File: src/rtl/imem_boot_ctrl.sv
// Boot-time instruction-memory loader: streams program words into IMEM,
// holds the core in reset until the last write settles, then lets it run.
module imem_boot_ctrl #(
  parameter int DEPTH   = 256,
  parameter int AW      = 8,
  parameter int REL_CYC = 2
) (
  input  logic          clk,
  input  logic          reset_n,
  input  logic          ld_valid,
  input  logic [31:0]   ld_data,
  input  logic          ld_last,
  output logic          ld_ready,
  input  logic          reload_req,
  output logic          imem_we,
  output logic [AW-1:0] imem_waddr,
  output logic [31:0]   imem_wdata,
  output logic          core_reset,
  output logic          run,
  output logic          err,
  output logic [AW:0]   word_count
);

  typedef enum logic [1:0] {LOAD, RELEASE, RUN, ERR} state_t;

  state_t        state, state_nxt;
  logic [AW-1:0] wptr;
  logic [3:0]    rel_cnt;
  logic          hs;
  logic          reload_fire;

  assign hs          = ld_valid & ld_ready;
  assign reload_fire = reload_req & ((state == RUN) | (state == ERR));

  always_ff @(posedge clk) begin
    if (!reset_n) state <= LOAD;
    else          state <= state_nxt;
  end

  always_comb begin
    state_nxt  = state;
    ld_ready   = 1'b0;
    core_reset = 1'b1;
    run        = 1'b0;
    err        = 1'b0;
    case (state)
      LOAD: begin
        ld_ready = 1'b1;
        if (ld_valid) begin
          if (ld_last)                              state_nxt = RELEASE;
          else if (wptr == AW'(DEPTH - 1))          state_nxt = ERR;
        end
      end
      RELEASE: begin
        // REL_CYC+1 cycles in total: one for the final write to land, then REL_CYC of hold.
        if (rel_cnt == 4'(REL_CYC)) state_nxt = RUN;
      end
      RUN: begin
        core_reset = 1'b0;
        run        = 1'b1;
        if (reload_req) state_nxt = LOAD;
      end
      ERR: begin
        err = 1'b1;
        if (reload_req) state_nxt = LOAD;
      end
      default: state_nxt = LOAD;
    endcase
  end

  always_ff @(posedge clk) begin
    if (!reset_n) begin
      wptr       <= '0;
      word_count <= '0;
      imem_we    <= 1'b0;
      imem_waddr <= '0;
      imem_wdata <= '0;
      rel_cnt    <= '0;
    end else begin
      imem_we <= hs;
      if (hs) begin
        imem_waddr <= wptr;
        imem_wdata <= ld_data;
        wptr       <= wptr + 1'b1;
        word_count <= word_count + 1'b1;
      end
      if (reload_fire) begin
        wptr       <= '0;
        word_count <= '0;
      end
      if (state == RELEASE) rel_cnt <= rel_cnt + 1'b1;
      else                  rel_cnt <= '0;
    end
  end

endmodule

File: config.mk
export PLATFORM = ihp-sg13g2
export DESIGN_NAME = imem_boot_ctrl
export DESIGN_NICKNAME = d
export VERILOG_FILES = /design/src/rtl/imem_boot_ctrl.sv
export SDC_FILE = /design/constraint.sdc
export NUM_CORES = 1
export LEC_CHECK = 0
export ABC_CLOCK_PERIOD_IN_PS = 1100
export BUFFER_PORTS_ARGS = -buffer_cell sg13g2_buf_1
export CORE_MARGIN = 24
export CORE_UTILIZATION = 50
export CTS_CLUSTER_DIAMETER = 40
export CTS_CLUSTER_SIZE = 7
export DETAILED_ROUTE_END_ITERATION = 8
export GPL_TIMING_DRIVEN = 1
export MAX_ROUTING_LAYER = Metal4
export PLACE_DENSITY = 0.85
export SLEW_MARGIN = 40
export SYNTH_ARGS = -nofsm -noshare
export SYNTH_HDL_FRONTEND = slang
export SYNTH_SLANG_ARGS = --single-unit
File: constraint.sdc
create_clock -name clk -period 1.1 [get_ports clk]
set_input_delay 0.22 -clock clk [delete_from_list [all_inputs] [get_ports clk]]
set_output_delay 0.22 -clock clk [all_outputs]
set_load 0.01 [all_outputs]
## Yosys cells after proc, flatten, opt, wreduce, memory -nomap -nowiden

Cells that the tools add are included.

- Flip-flop bits (word level): 64
- Bits of input ports: 37
- Output and inout bits: 54
- Logic and storage cells: 38

- Add/sub/neg operators: 3
- Equal/unequal tests: 9
- Muxes and demuxes: 10
- Bitwise operators: 4
- Reduce and logical (&&, ||, !) cells: 5

Operator list:

| kind | number |
|---|---|
| 2-bit two-way mux | 5 |
| 9-bit by 1-bit adder with 9-bit output (second input constant) | 1 |
| 8-bit by 1-bit adder with 8-bit output (second input constant) | 1 |
| 8-bit equality test (second input constant) | 1 |
| 2-bit one-hot mux with 3 select lines | 1 |
| 4-bit by 1-bit adder with 4-bit output (second input constant) | 1 |
| 2-bit equality test (second input constant) | 2 |
| 4-bit by 2-bit equality test with 1-bit output (second input constant) | 1 |
| 1-bit two-way mux | 4 |
| 2-bit inequality test (second input constant) | 2 |
| 4-bit AND reduction | 1 |
| 2-bit OR reduction | 2 |
| 3-bit inequality test (second input constant) | 1 |
| 1-bit bitwise AND | 2 |
| 2-bit by 1-bit equality test with 1-bit output (second input constant) | 1 |
| 2-bit zero test | 1 |
| 2-bit by 1-bit inequality test with 1-bit output (second input constant) | 1 |
| 2-bit AND reduction | 1 |
| 1-bit inverter | 1 |
| 1-bit bitwise OR | 1 |

## Depth between registers and ports, before layout

Gate-level depths: netlist of run 1.

- Depth after elaboration: 5
- Mapped depth: 6
- Depth with buffers taken out: 5

## Worst setup path after synthesis of run 1

Ideal clock, no wire load.

- Path type: register to register
- Start point: reg state[1]
- End point: reg state[0]
- Setup time: 124 ps
- Data arrival time: 868 ps
- Data required time: 976 ps
- Slack: 107 ps
- Stages on the path, launching flop included: 7
- Path buffers: 2
- Clock period less this slack: 993 ps
- Path through: dfrbpq_1 or2_2 buf_8 nor2_2 buf_8 o21ai_1 a21oi_2

- Word-level cells in the longest chain between the ends: 4
- Elaborated cells between the ends (all ways): 11
- Those cells by class: eq/ne (7); mux (1); reduce/logical (3)

RTL lines:

| what | line | text |
|---|---|---|
| start: declaration | 26 | `state_t state, state_nxt;` |
| start signal: assignment | 37 | `else state <= state_nxt;` |
| 2-bit equality test | 46 | `case (state)` |
| 2-bit OR reduction (no line) | - |  |
| 2-bit by 1-bit inequality test with 1-bit output (no line) | - |  |
| 4-bit AND reduction (no line) | - |  |

Several ways; a longest one is shown, not always the timed one.
A chain may end at the register's enable or synchronous reset.

## Worst setup path in the final report of run 1

- Start point: reg state[0]
- End point: out ld_ready

- Word-level cells in the longest chain between the ends: 2

RTL lines:

| what | line | text |
|---|---|---|
| 2-bit zero test | 46 |  |
| 1-bit two-way mux | 46 |  |
| end: declaration | 13 | `output logic ld_ready,` |

Every way passes these cells.

==> flow_metrics.tcl, run 1 <==
set metrics [dict create \
    clk_pin_slew_ns 0.03 \
    rsz0062_at_grt "yes" \
    cts_tree "built" \
    boundaryPins 91 \
    synth_top_cell_by_area "dfrbpq_1" \
    synth-seq-area-share_pct 59.5 \
    clockPowerShare_pct 31.6 \
    clockBufferDepth 2 \
    synth_compound_area_share_pct 8.89 \
    finish.instance_area_mm2 0.00688 \
    cp-start-kind "register" \
    layout_worst_path_cycle_share_pct 94.3 \
    fin_crit_ns 1.04 \
    p_comb_share_pct 6.8 \
    fmax_mhz 964 \
    crit_required_ns 0.88 \
    ys_top_cells_by_count "89 x nand2_1, 64 x dfrbpq_1, 44 x a21oi_1" \
    initial_core_util_pct 52.4 \
    relSlewSlack_pct 89.8 \
    worstSetupPathType "reg -> out" \
    overflow 0 \
    power_uw 5370 \
    first_iter_violations 92 \
    ys_warn_count 1 \
    power.internal_uw 4500 \
    placed_area_mm2 0.00645 \
    fin_hold_ws_ns 0.0540 \
    port_buffers 90 \
    antenna_found_initial 0 \
    reg2reg_slack_ns 0.07 \
    grt_pass1_vias 2565 \
    wl_um 10600 \
    ir_worst_vdd_v 0.00951 \
    vias 2450 \
    layout.nets 527 \
    finClkSkew_ns 0.00626 \
    synth_comb_area_leader "simple AND/OR/NAND/NOR gates" \
    clock_sinks 64 \
    fp.dieH_um 151 \
    viasPerCell 5.02 \
    dieArea_mm2 0.0227 \
    cp_max_fo 7 \
    switching_share_pct 16.2 \
    coreArea_mm2 0.0100 \
    p_per_area_mw_per_mm2 781 \
    synth_top_area_share_pct 59.5 \
    syn-cell-area_mm2 0.00527 \
    hold_path.class "in -> reg" \
    drive_gt1_share_pct 7.38 \
    dp_hpwl_um 8600 \
    synthSimpleGateAreaFrac_pct 21.6 \
    synthXorXnorAreaFrac_pct 4.41 \
    critPathSlowestCell "dfrbpq_1" \
    pwr-share-seq_pct 61.6 \
    drv_fanout 1 \
    ys_ff_latch 64 \
    synth_ff_type "dfrbpq_1" \
    p_leak_uw 0.229 \
    num_rows 26 \
    violations "fanout limit" \
    taps 0 \
    post_synth.cell_area_avg_um2 17.6 \
    insertion_delay_ns 0.33 \
    switching_power_uw 870 \
    cp.arrival_ns 0.82 \
    synth_cells 299 \
    detail-route-antenna-nets 0 \
    place_congestion 0.687 \
    finalSetupViolations 0 \
    wire_per_inst_um 21.7 \
    h-tree-depth 4 \
    yosysMostFrequentCell "nand2_1" \
    max_cap_violations 0 \
    grt_pass1_wl_um 16500 \
    numCtsBuffers 17 \
    tightest_slew_ns 0.256 \
    firstDrtPassIters 4 \
    drc_errors 0 \
    antennaDiodeCount 0 \
    end_kind "primary output" \
    grt_max_degree 17 \
    max_stage_delay_ns 0.17 \
    die_x_um 151 \
    path_cells "or2_2 -> inv_4 -> buf_2" \
    status "complete, but fails checks" \
    synth_mux_area_share_pct 0.345 \
    slew_viol_final 0 \
    synth.top_cells.by_area "dfrbpq_1 60%, nand2_1 12%, a21oi_1 7.6%" \
    synth_cell_types 28 \
    hold_viol_final 0 \
    syn2layout_area_growth_pct 30.6 \
    final_core_util_pct 68.4 \
    gr-usage-all-layers_pct 9.20 \
    root_buffer "buf_4" \
]
-- cells in the final DEF, fill, tap and decap left out --
master and n:
xnor2_1 10, inv_4 1, buf_1 113, nand4_1 4
nand2b_1 3, inv_2 2, and2_1 1, or3_1 2
o21ai_1 6, nor2_2 1, a21oi_2 1, buf_8 18
xor2_1 6, nor3_1 4, tiehi 64, and3_1 2
or2_1 1, mux2_1 1, nand3_1 5, or2_2 1
inv_1 7, buf_2 7, or4_1 1, nand2_1 88
nand3b_1 2, nor4_1 4, dfrbpq_1 64, a21oi_1 44
nand2_2 1, nor4_2 1, buf_4 3, nor2_1 20
-- flip-flops by register name, summed over array words and instances, names as in the netlist --
name,flops
rel_cnt,4
imem_we,1
state,2
imem_waddr,8
word_count,9
imem_wdata,32
wptr,8
-- worst max-delay path, delay by kind of cell, from the launching register on --
kind	cells	cell delay, ns
AND/OR/NAND/NOR	1	0.17
buffers and inverters	2	0.16
flip-flops	1	0.17
-- routing by layer --
layer | vias to the layer above | routed length [um] | track usage, %
Metal5 | - | 0 | -
Metal4 | 0 | 196 | 0.103
Metal3 | 36 | 4780 | 10.4
Metal2 | 1065 | 5610 | 16.8
Metal1 | 1349 | - | -
-- power by group through the flow --
stage / clock network, uW / logic, uW / registers, uW
final: 1700 / 363 / 3310
after global routing: 1830 / 415 / 3320
after CTS: 1730 / 361 / 3310
after detailed placement: 0 / 356 / 3340
after global placement: 0 / 349 / 3340
after floorplan: 0 / 201 / 3350
-- repair_timing --
item,in CTS,in global routing
pin swaps,0,2
endpoints found under the hold margin,0,0
setup buffers,0,2
setup endpoints to repair,1,11
gates resized for setup,1,6
hold buffers,0,0
-- final cells by class --
class	instances	area, um2
Multi-Input combinational cell	209	1860
Fill cell	510	3170
Timing Repair Buffer	124	960
Sequential cell	64	3140
Tie cell	64	464
Clock buffer	17	392
Inverter	10	63.5
-- kinds of logic (layout without fill, tap and decap cells) --
kind of cell / after synthesis / after routing
AO/OA/AOI/OAI: 51 / 51
AND/OR/NAND/NOR: 141 / 141
buffers and inverters: 25 / 151
other: 1 / 64
XOR/XNOR: 16 / 16
flip-flops: 64 / 64
multiplexers: 1 / 1
-- path summary, 6_finish.rpt --
path / startpoint / to / cells after the start
setup reg to reg: state[0]$_SDFFE_PN0P_ / word_count[8]$_SDFFE_PP0P_ / 5
hold / removal: ld_data[29] / imem_wdata[29]$_SDFFE_PN0P_ / 3
setup / recovery: state[0]$_SDFFE_PN0P_ / ld_ready / 3
hold reg to reg: imem_wdata[22]$_SDFFE_PN0P_ / imem_wdata[22]$_SDFFE_PN0P_ / 2
-- stage by stage --
stage,worst slack (ns),setup TNS (ns),instances
floorplan,0.107,0,362
global placement,0.0683,0,469
detailed placement,0.0381,0,469
CTS,0.00576,0,486
global route,-0.00138,-0.00138,488
finish,0.0623,0,488
Power figures use the tool's default switching activity.
==> run 2: changes to the inputs <==
--- a/config.mk
+++ b/config.mk
@@ -14,7 +14,7 @@
 export DETAILED_ROUTE_END_ITERATION = 8
 export GPL_TIMING_DRIVEN = 1
 export MAX_ROUTING_LAYER = Metal4
-export PLACE_DENSITY = 0.85
+export PLACE_DENSITY = 0.87
 export SLEW_MARGIN = 40
 export SYNTH_ARGS = -nofsm -noshare
 export SYNTH_HDL_FRONTEND = slang
==> run 2 against run 1 <==
  * The flow still finishes with violations (fanout limit)
  * Clock skew fell by 0.0041 ns
  * Via count up 0.37%
  * First-iteration DRC count increased by 18%
  * Hold slack better by 0.0043 ns
  * Non-clock buffer count down 5
  * Final area barely moved
  * Critical path depth is 2 higher
  * Sequential power hardly changed
  * Clock power about the same
  * Critical endpoint is now word_count[8]$_SDFFE_PP0P_
  * Largest cell class unchanged
  * Largest power group unchanged
==> flow_metrics.tcl, run 2 (synthesis gave the netlist of run 1 again) <==
set metrics [dict create \
    status "complete, but fails checks" \
    violations "fanout limit" \
    p_per_area_mw_per_mm2 783 \
    max_cap_violations 0 \
    layout_commonest_cell "buf_1" \
    viasPerCell 5.09 \
    rsz0062_at_grt "yes" \
    most-common-layout-cells "98 x buf_1, 88 x nand2_1, 64 x dfrbpq_1, 64 x tiehi, 44 x a21oi_1" \
    fin_crit_ns 1.03 \
    final.setup.worst_slack_ns 0.0660 \
    wire_per_inst_um 22.3 \
    gr-usage-all-layers_pct 9.34 \
    clockBufferDepth 2 \
    clk_pin_slew_ns 0.03 \
    finalSetupViolations 0 \
    firstDrtPassIters 4 \
    dp_hpwl_um 8660 \
    power_uw 5390 \
    grt_pass1_vias 2553 \
    coreArea_mm2 0.0100 \
    first_iter_violations 109 \
    cp_max_fo 7 \
    root_buffer "buf_4" \
    numCtsBuffers 17 \
    regMostFlops "imem_wdata" \
    overflow 0 \
    fmax_mhz 967 \
    drv_fanout 1 \
    ir_worst_vdd_v 0.00823 \
    antennaDiodeCount 0 \
    initial_core_util_pct 52.4 \
    cp-start-kind "register" \
    grt_pass1_wl_um 16600 \
    postCtsHoldBufs 0 \
    num_rows 26 \
    wl_um 10800 \
    layout_worst_path_cycle_share_pct 94.0 \
    vias 2459 \
    p_leak_uw 0.236 \
    clock_sinks 64 \
    dieArea_mm2 0.0227 \
    insertion_delay_ns 0.33 \
    relSlewSlack_pct 89.7 \
    worstSetupPathType "reg -> reg" \
    antenna_found_initial 0 \
    grt_max_degree 17 \
    tightest_slew_ns 0.258 \
    place_ws_ns 0.00901 \
    hold_path.class "in -> reg" \
    top_regs "imem_wdata (32), word_count (9)" \
    drc_errors 0 \
    syn2layout_area_growth_pct 30.6 \
    boundaryPins 91 \
    cp.arrival_ns 1.24 \
    crit_required_ns 1.31 \
    taps 0 \
    cts_tree "built" \
    largest_register_ffs 32 \
    finClkSkew_ns 0.00220 \
    die_x_um 151 \
    place_congestion 0.691 \
    fp.dieH_um 151 \
    detail-route-antenna-nets 0 \
    drive_gt1_share_pct 9.52 \
    end_kind "register" \
    nFillCells 482 \
    hold_viol_final 0 \
    h-tree-depth 4 \
    layout.nets 522 \
    port_buffers 90 \
    slew_viol_final 0 \
]
run 2: layer usage:
metal	up-vias	part of all wire (%)	global-route usage, %	wire length, um
Metal5	-	0	-	0
Metal2	1091	55	17.5	5910
Metal4	0	1.1	0	114
Metal1	1346	-	-	-
Metal3	22	44	10.3	4760
run 2: cell type report:
type | count | area [um2] | share of cell area (%)
clock buffers | 17 | 392 | 5.70
tie cells | 64 | 464 | 6.75
multi-input cells | 209 | 1860 | 27.1
repair buffers | 119 | 962 | 14.0
inverters | 10 | 63.5 | 0.923
flip-flops and latches | 64 | 3140 | 45.6
run 2: power breakdown:
group	internal [uW]	total, uW	switching [uW]
sequential	3270	3310	35.7
combinational	142	370	228
clock	1090	1710	616
run 2: metrics by stage:
step | instances | setup TNS (ns) | utilization, % | instance area, um2 | hold WS [ns]
finish | 483 | 0 | 68.5 | 6880 | 0.0583
detailed placement | 465 | 0 | 64.0 | 6430 | 0.288
floorplan | 362 | 0 | - | 5720 | 0.268
global route | 483 | -0.00942 | 68.5 | 6880 | 0.0369
global placement | 465 | 0 | 64.0 | 6430 | 0.282
CTS | 482 | 0 | 67.9 | 6820 | 0.0459
run 2: worst max-delay path: stages (launching register included):
cell and delay (ns):
dfrbpq_1 0.17, or2_2 0.17, buf_2 0.13, nor4_2 0.19, nand2_1 0.10, mux2_1 0.14
run 2: worst paths after layout:
kind / startpoint / to / slack, ns / depth (start not counted)
worst min-delay path: ld_data[24] / imem_wdata[24]$_SDFFE_PN0P_ / 0.06 / 3
worst min register to register: imem_wdata[10]$_SDFFE_PN0P_ / imem_wdata[10]$_SDFFE_PN0P_ / 0.29 / 2
worst max register to register: state[0]$_SDFFE_PN0P_ / word_count[8]$_SDFFE_PP0P_ / 0.07 / 5
worst max-delay path: state[0]$_SDFFE_PN0P_ / word_count[8]$_SDFFE_PP0P_ / 0.07 / 5
run 2: repair_timing:
action / in CTS / in global routing
setup endpoints to repair: 2 / 30
setup buffers: 0 / 1
cloned: 0 / 0
pin swaps: 0 / 1
resized for setup: 2 / 14
==> run 3: changes to the inputs <==
--- a/config.mk
+++ b/config.mk
@@ -8,13 +8,13 @@
 export ABC_CLOCK_PERIOD_IN_PS = 1100
 export BUFFER_PORTS_ARGS = -buffer_cell sg13g2_buf_1
 export CORE_MARGIN = 24
-export CORE_UTILIZATION = 50
+export CORE_UTILIZATION = 30
 export CTS_CLUSTER_DIAMETER = 40
 export CTS_CLUSTER_SIZE = 7
 export DETAILED_ROUTE_END_ITERATION = 8
 export GPL_TIMING_DRIVEN = 1
 export MAX_ROUTING_LAYER = Metal4
-export PLACE_DENSITY = 0.87
+export PLACE_DENSITY = 0.6
 export SLEW_MARGIN = 40
 export SYNTH_ARGS = -nofsm -noshare
 export SYNTH_HDL_FRONTEND = slang
==> run 3 against run 2 <==
  * The run still ends with fanout limit unresolved
  * Hold slack got worse by 0.0032 ns
  * Critical path depth stayed put
  * Count of clock-buffer cells in the layout unchanged
  * Final area rose by 2.0%
  * Clock skew rose by 0.0014 ns
  * First-iteration DRC count fell by 40%
  * Critical path type unchanged
  * Utilization shrank 27 points
  * Wire length down 0.40%
  * Non-clock buffer count rose by 8
  * Combinational power grew 10%
  * Flip-flop and latch count did not move
==> flow_metrics.tcl, run 3 (synthesis gave the netlist of run 1 again) <==
set metrics [dict create \
    switching_power_uw 900 \
    drv_fanout 1 \
    regMostFlops "imem_wdata" \
    finClkSkew_ns 0.00361 \
    power.internal_uw 4540 \
    clock_sinks 64 \
    drc_errors 0 \
    coreArea_mm2 0.0170 \
    fmax_mhz 970 \
    layout_commonest_cell "buf_1" \
    p_leak_uw 0.648 \
    cts_tree "built" \
    grt_max_degree 17 \
    antenna_found_initial 0 \
    insertion_delay_ns 0.33 \
    max_cap_violations 0 \
    final_core_util_pct 41.2 \
    largest_register_ffs 32 \
    tightest_slew_ns 0.263 \
    clockBufferDepth 2 \
    switching_share_pct 16.5 \
    dp_hpwl_um 8830 \
    startpoint "state[0]$_SDFFE_PN0P_" \
    pwr-share-seq_pct 60.8 \
    wire_per_inst_um 21.9 \
    critPathSlowestCell "nor4_2" \
    violations "fanout limit" \
    end_kind "register" \
    cp.arrival_ns 1.24 \
    crit_required_ns 1.31 \
    max_stage_delay_ns 0.20 \
    layout_worst_path_cycle_share_pct 93.7 \
    port_buffers 90 \
    power_uw 5440 \
    taps 0 \
    cp-start-kind "register" \
    path_cells "or2_2 -> buf_2 -> nor4_2 -> nand2_1 -> mux2_1" \
    r2r_start "state[0]$_SDFFE_PN0P_" \
    num_rows 34 \
    overflow 0 \
    gr-usage-all-layers_pct 6.48 \
    root_buffer "buf_4" \
    detail-route-antenna-nets 0 \
    fin_crit_ns 1.03 \
    worstHoldStart "ld_data[12]" \
    final-seq-area_mm2 0.00314 \
    relSlewSlack_pct 89.5 \
    h-tree-depth 4 \
    boundaryPins 91 \
    hold_path.class "in -> reg" \
    cp_max_fo 7 \
    syn2layout_area_growth_pct 33.3 \
    hold_viol_final 0 \
    postCtsHoldBufs 0 \
    antennaDiodeCount 0 \
    layout.nets 530 \
    worstSetupPathType "reg -> reg" \
    grt_pass1_wl_um 17200 \
    top_regs "imem_wdata (32), word_count (9)" \
    die_x_um 180 \
    nFillCells 1098 \
    grt_pass1_vias 2629 \
    path_buf_inv 1 \
    place_congestion 0.660 \
    clockPowerShare_pct 31.8 \
    cpLargestDelayFamily "simple AND/OR/NAND/NOR gates" \
    fp.dieH_um 180 \
    ir_worst_vdd_v 0.0128 \
    most-common-layout-cells "107 x buf_1, 88 x nand2_1, 64 x dfrbpq_1, 64 x tiehi, 44 x a21oi_1" \
    drive_gt1_share_pct 9.16 \
    post-place-cells 472 \
    firstDrtPassIters 4 \
    dieArea_mm2 0.0326 \
    fin_cells 491 \
    finalSetupViolations 0 \
    status "complete, but fails checks" \
    numCtsBuffers 17 \
    initial_core_util_pct 30.9 \
    p_comb_share_pct 7.5 \
    wl_um 10700 \
    fin_hold_ws_ns 0.0551 \
    clk_pin_slew_ns 0.03 \
    vias 2394 \
    multi_input_area_mm2 0.00186 \
    viasPerCell 4.88 \
    slew_viol_final 0 \
    p_per_area_mw_per_mm2 775 \
    first_iter_violations 65 \
]
[run 3: cell count changes in the layout (fill, tap and decap cells not counted), sizes merged]
cell | previous run | this run
buf | 136 | 144
[run 3: routing by layer]
layer,routed length [um],global-route usage (%),vias up
Metal4,49,0,0
Metal5,0,-,-
Metal1,-,-,1359
Metal2,5960,11.4,1026
Metal3,4730,7.66,9
[run 3: repair_timing]
action                     4_1_cts  5_1_grt
pin swaps                        0        2
cloned                           0        0
resized for setup                4        4
setup endpoints to repair        2        5
setup buffers                    0        2
hold endpoints to repair         0        0
[run 3: through the flow]
stage / setup TNS (ns) / instance area, um2 / worst slack (ns)
final: 0 / 7020 / 0.0695
after global routing: -0.00167 / 7020 / -0.00167
after CTS: 0 / 6980 / 0.0121
after detailed placement: -0.0105 / 6580 / -0.0105
after global placement: 0 / 6580 / 0.0431
after floorplan: 0 / 5720 / 0.107
[run 3: worst reg2reg max path: stages (launching register included)]
cell and delay [ns]:
dfrbpq_1 0.17, or2_2 0.16, buf_2 0.13, nor4_2 0.20
nand2_1 0.11, mux2_1 0.14
[run 3: power by group through the flow]
stage / Clock [uW] / Sequential, uW / Combinational (uW)
after floorplan: 0 / 3350 / 201
after detailed placement: 0 / 3340 / 402
after global routing: 1880 / 3310 / 463
after global placement: 0 / 3330 / 398
final: 1730 / 3310 / 407
after CTS: 1790 / 3310 / 406
[run 3: layout make-up]
type | instances | share of cell area (%)
inverter | 10 | 0.905
sequential | 64 | 44.7
timing repair buffer | 127 | 15.7
tie | 64 | 6.62
clock buffer | 17 | 5.58
multi-input combinational | 209 | 26.5
[run 3: final timing paths]
path / end / slack, ns / depth (start not counted)
worst max-delay path: word_count[8]$_SDFFE_PP0P_ / 0.07 / 5
worst min-delay path: imem_wdata[12]$_SDFFE_PN0P_ / 0.06 / 3
worst max register to register: word_count[8]$_SDFFE_PP0P_ / 0.07 / 5
worst min register to register: imem_waddr[6]$_SDFFE_PN0P_ / 0.29 / 2
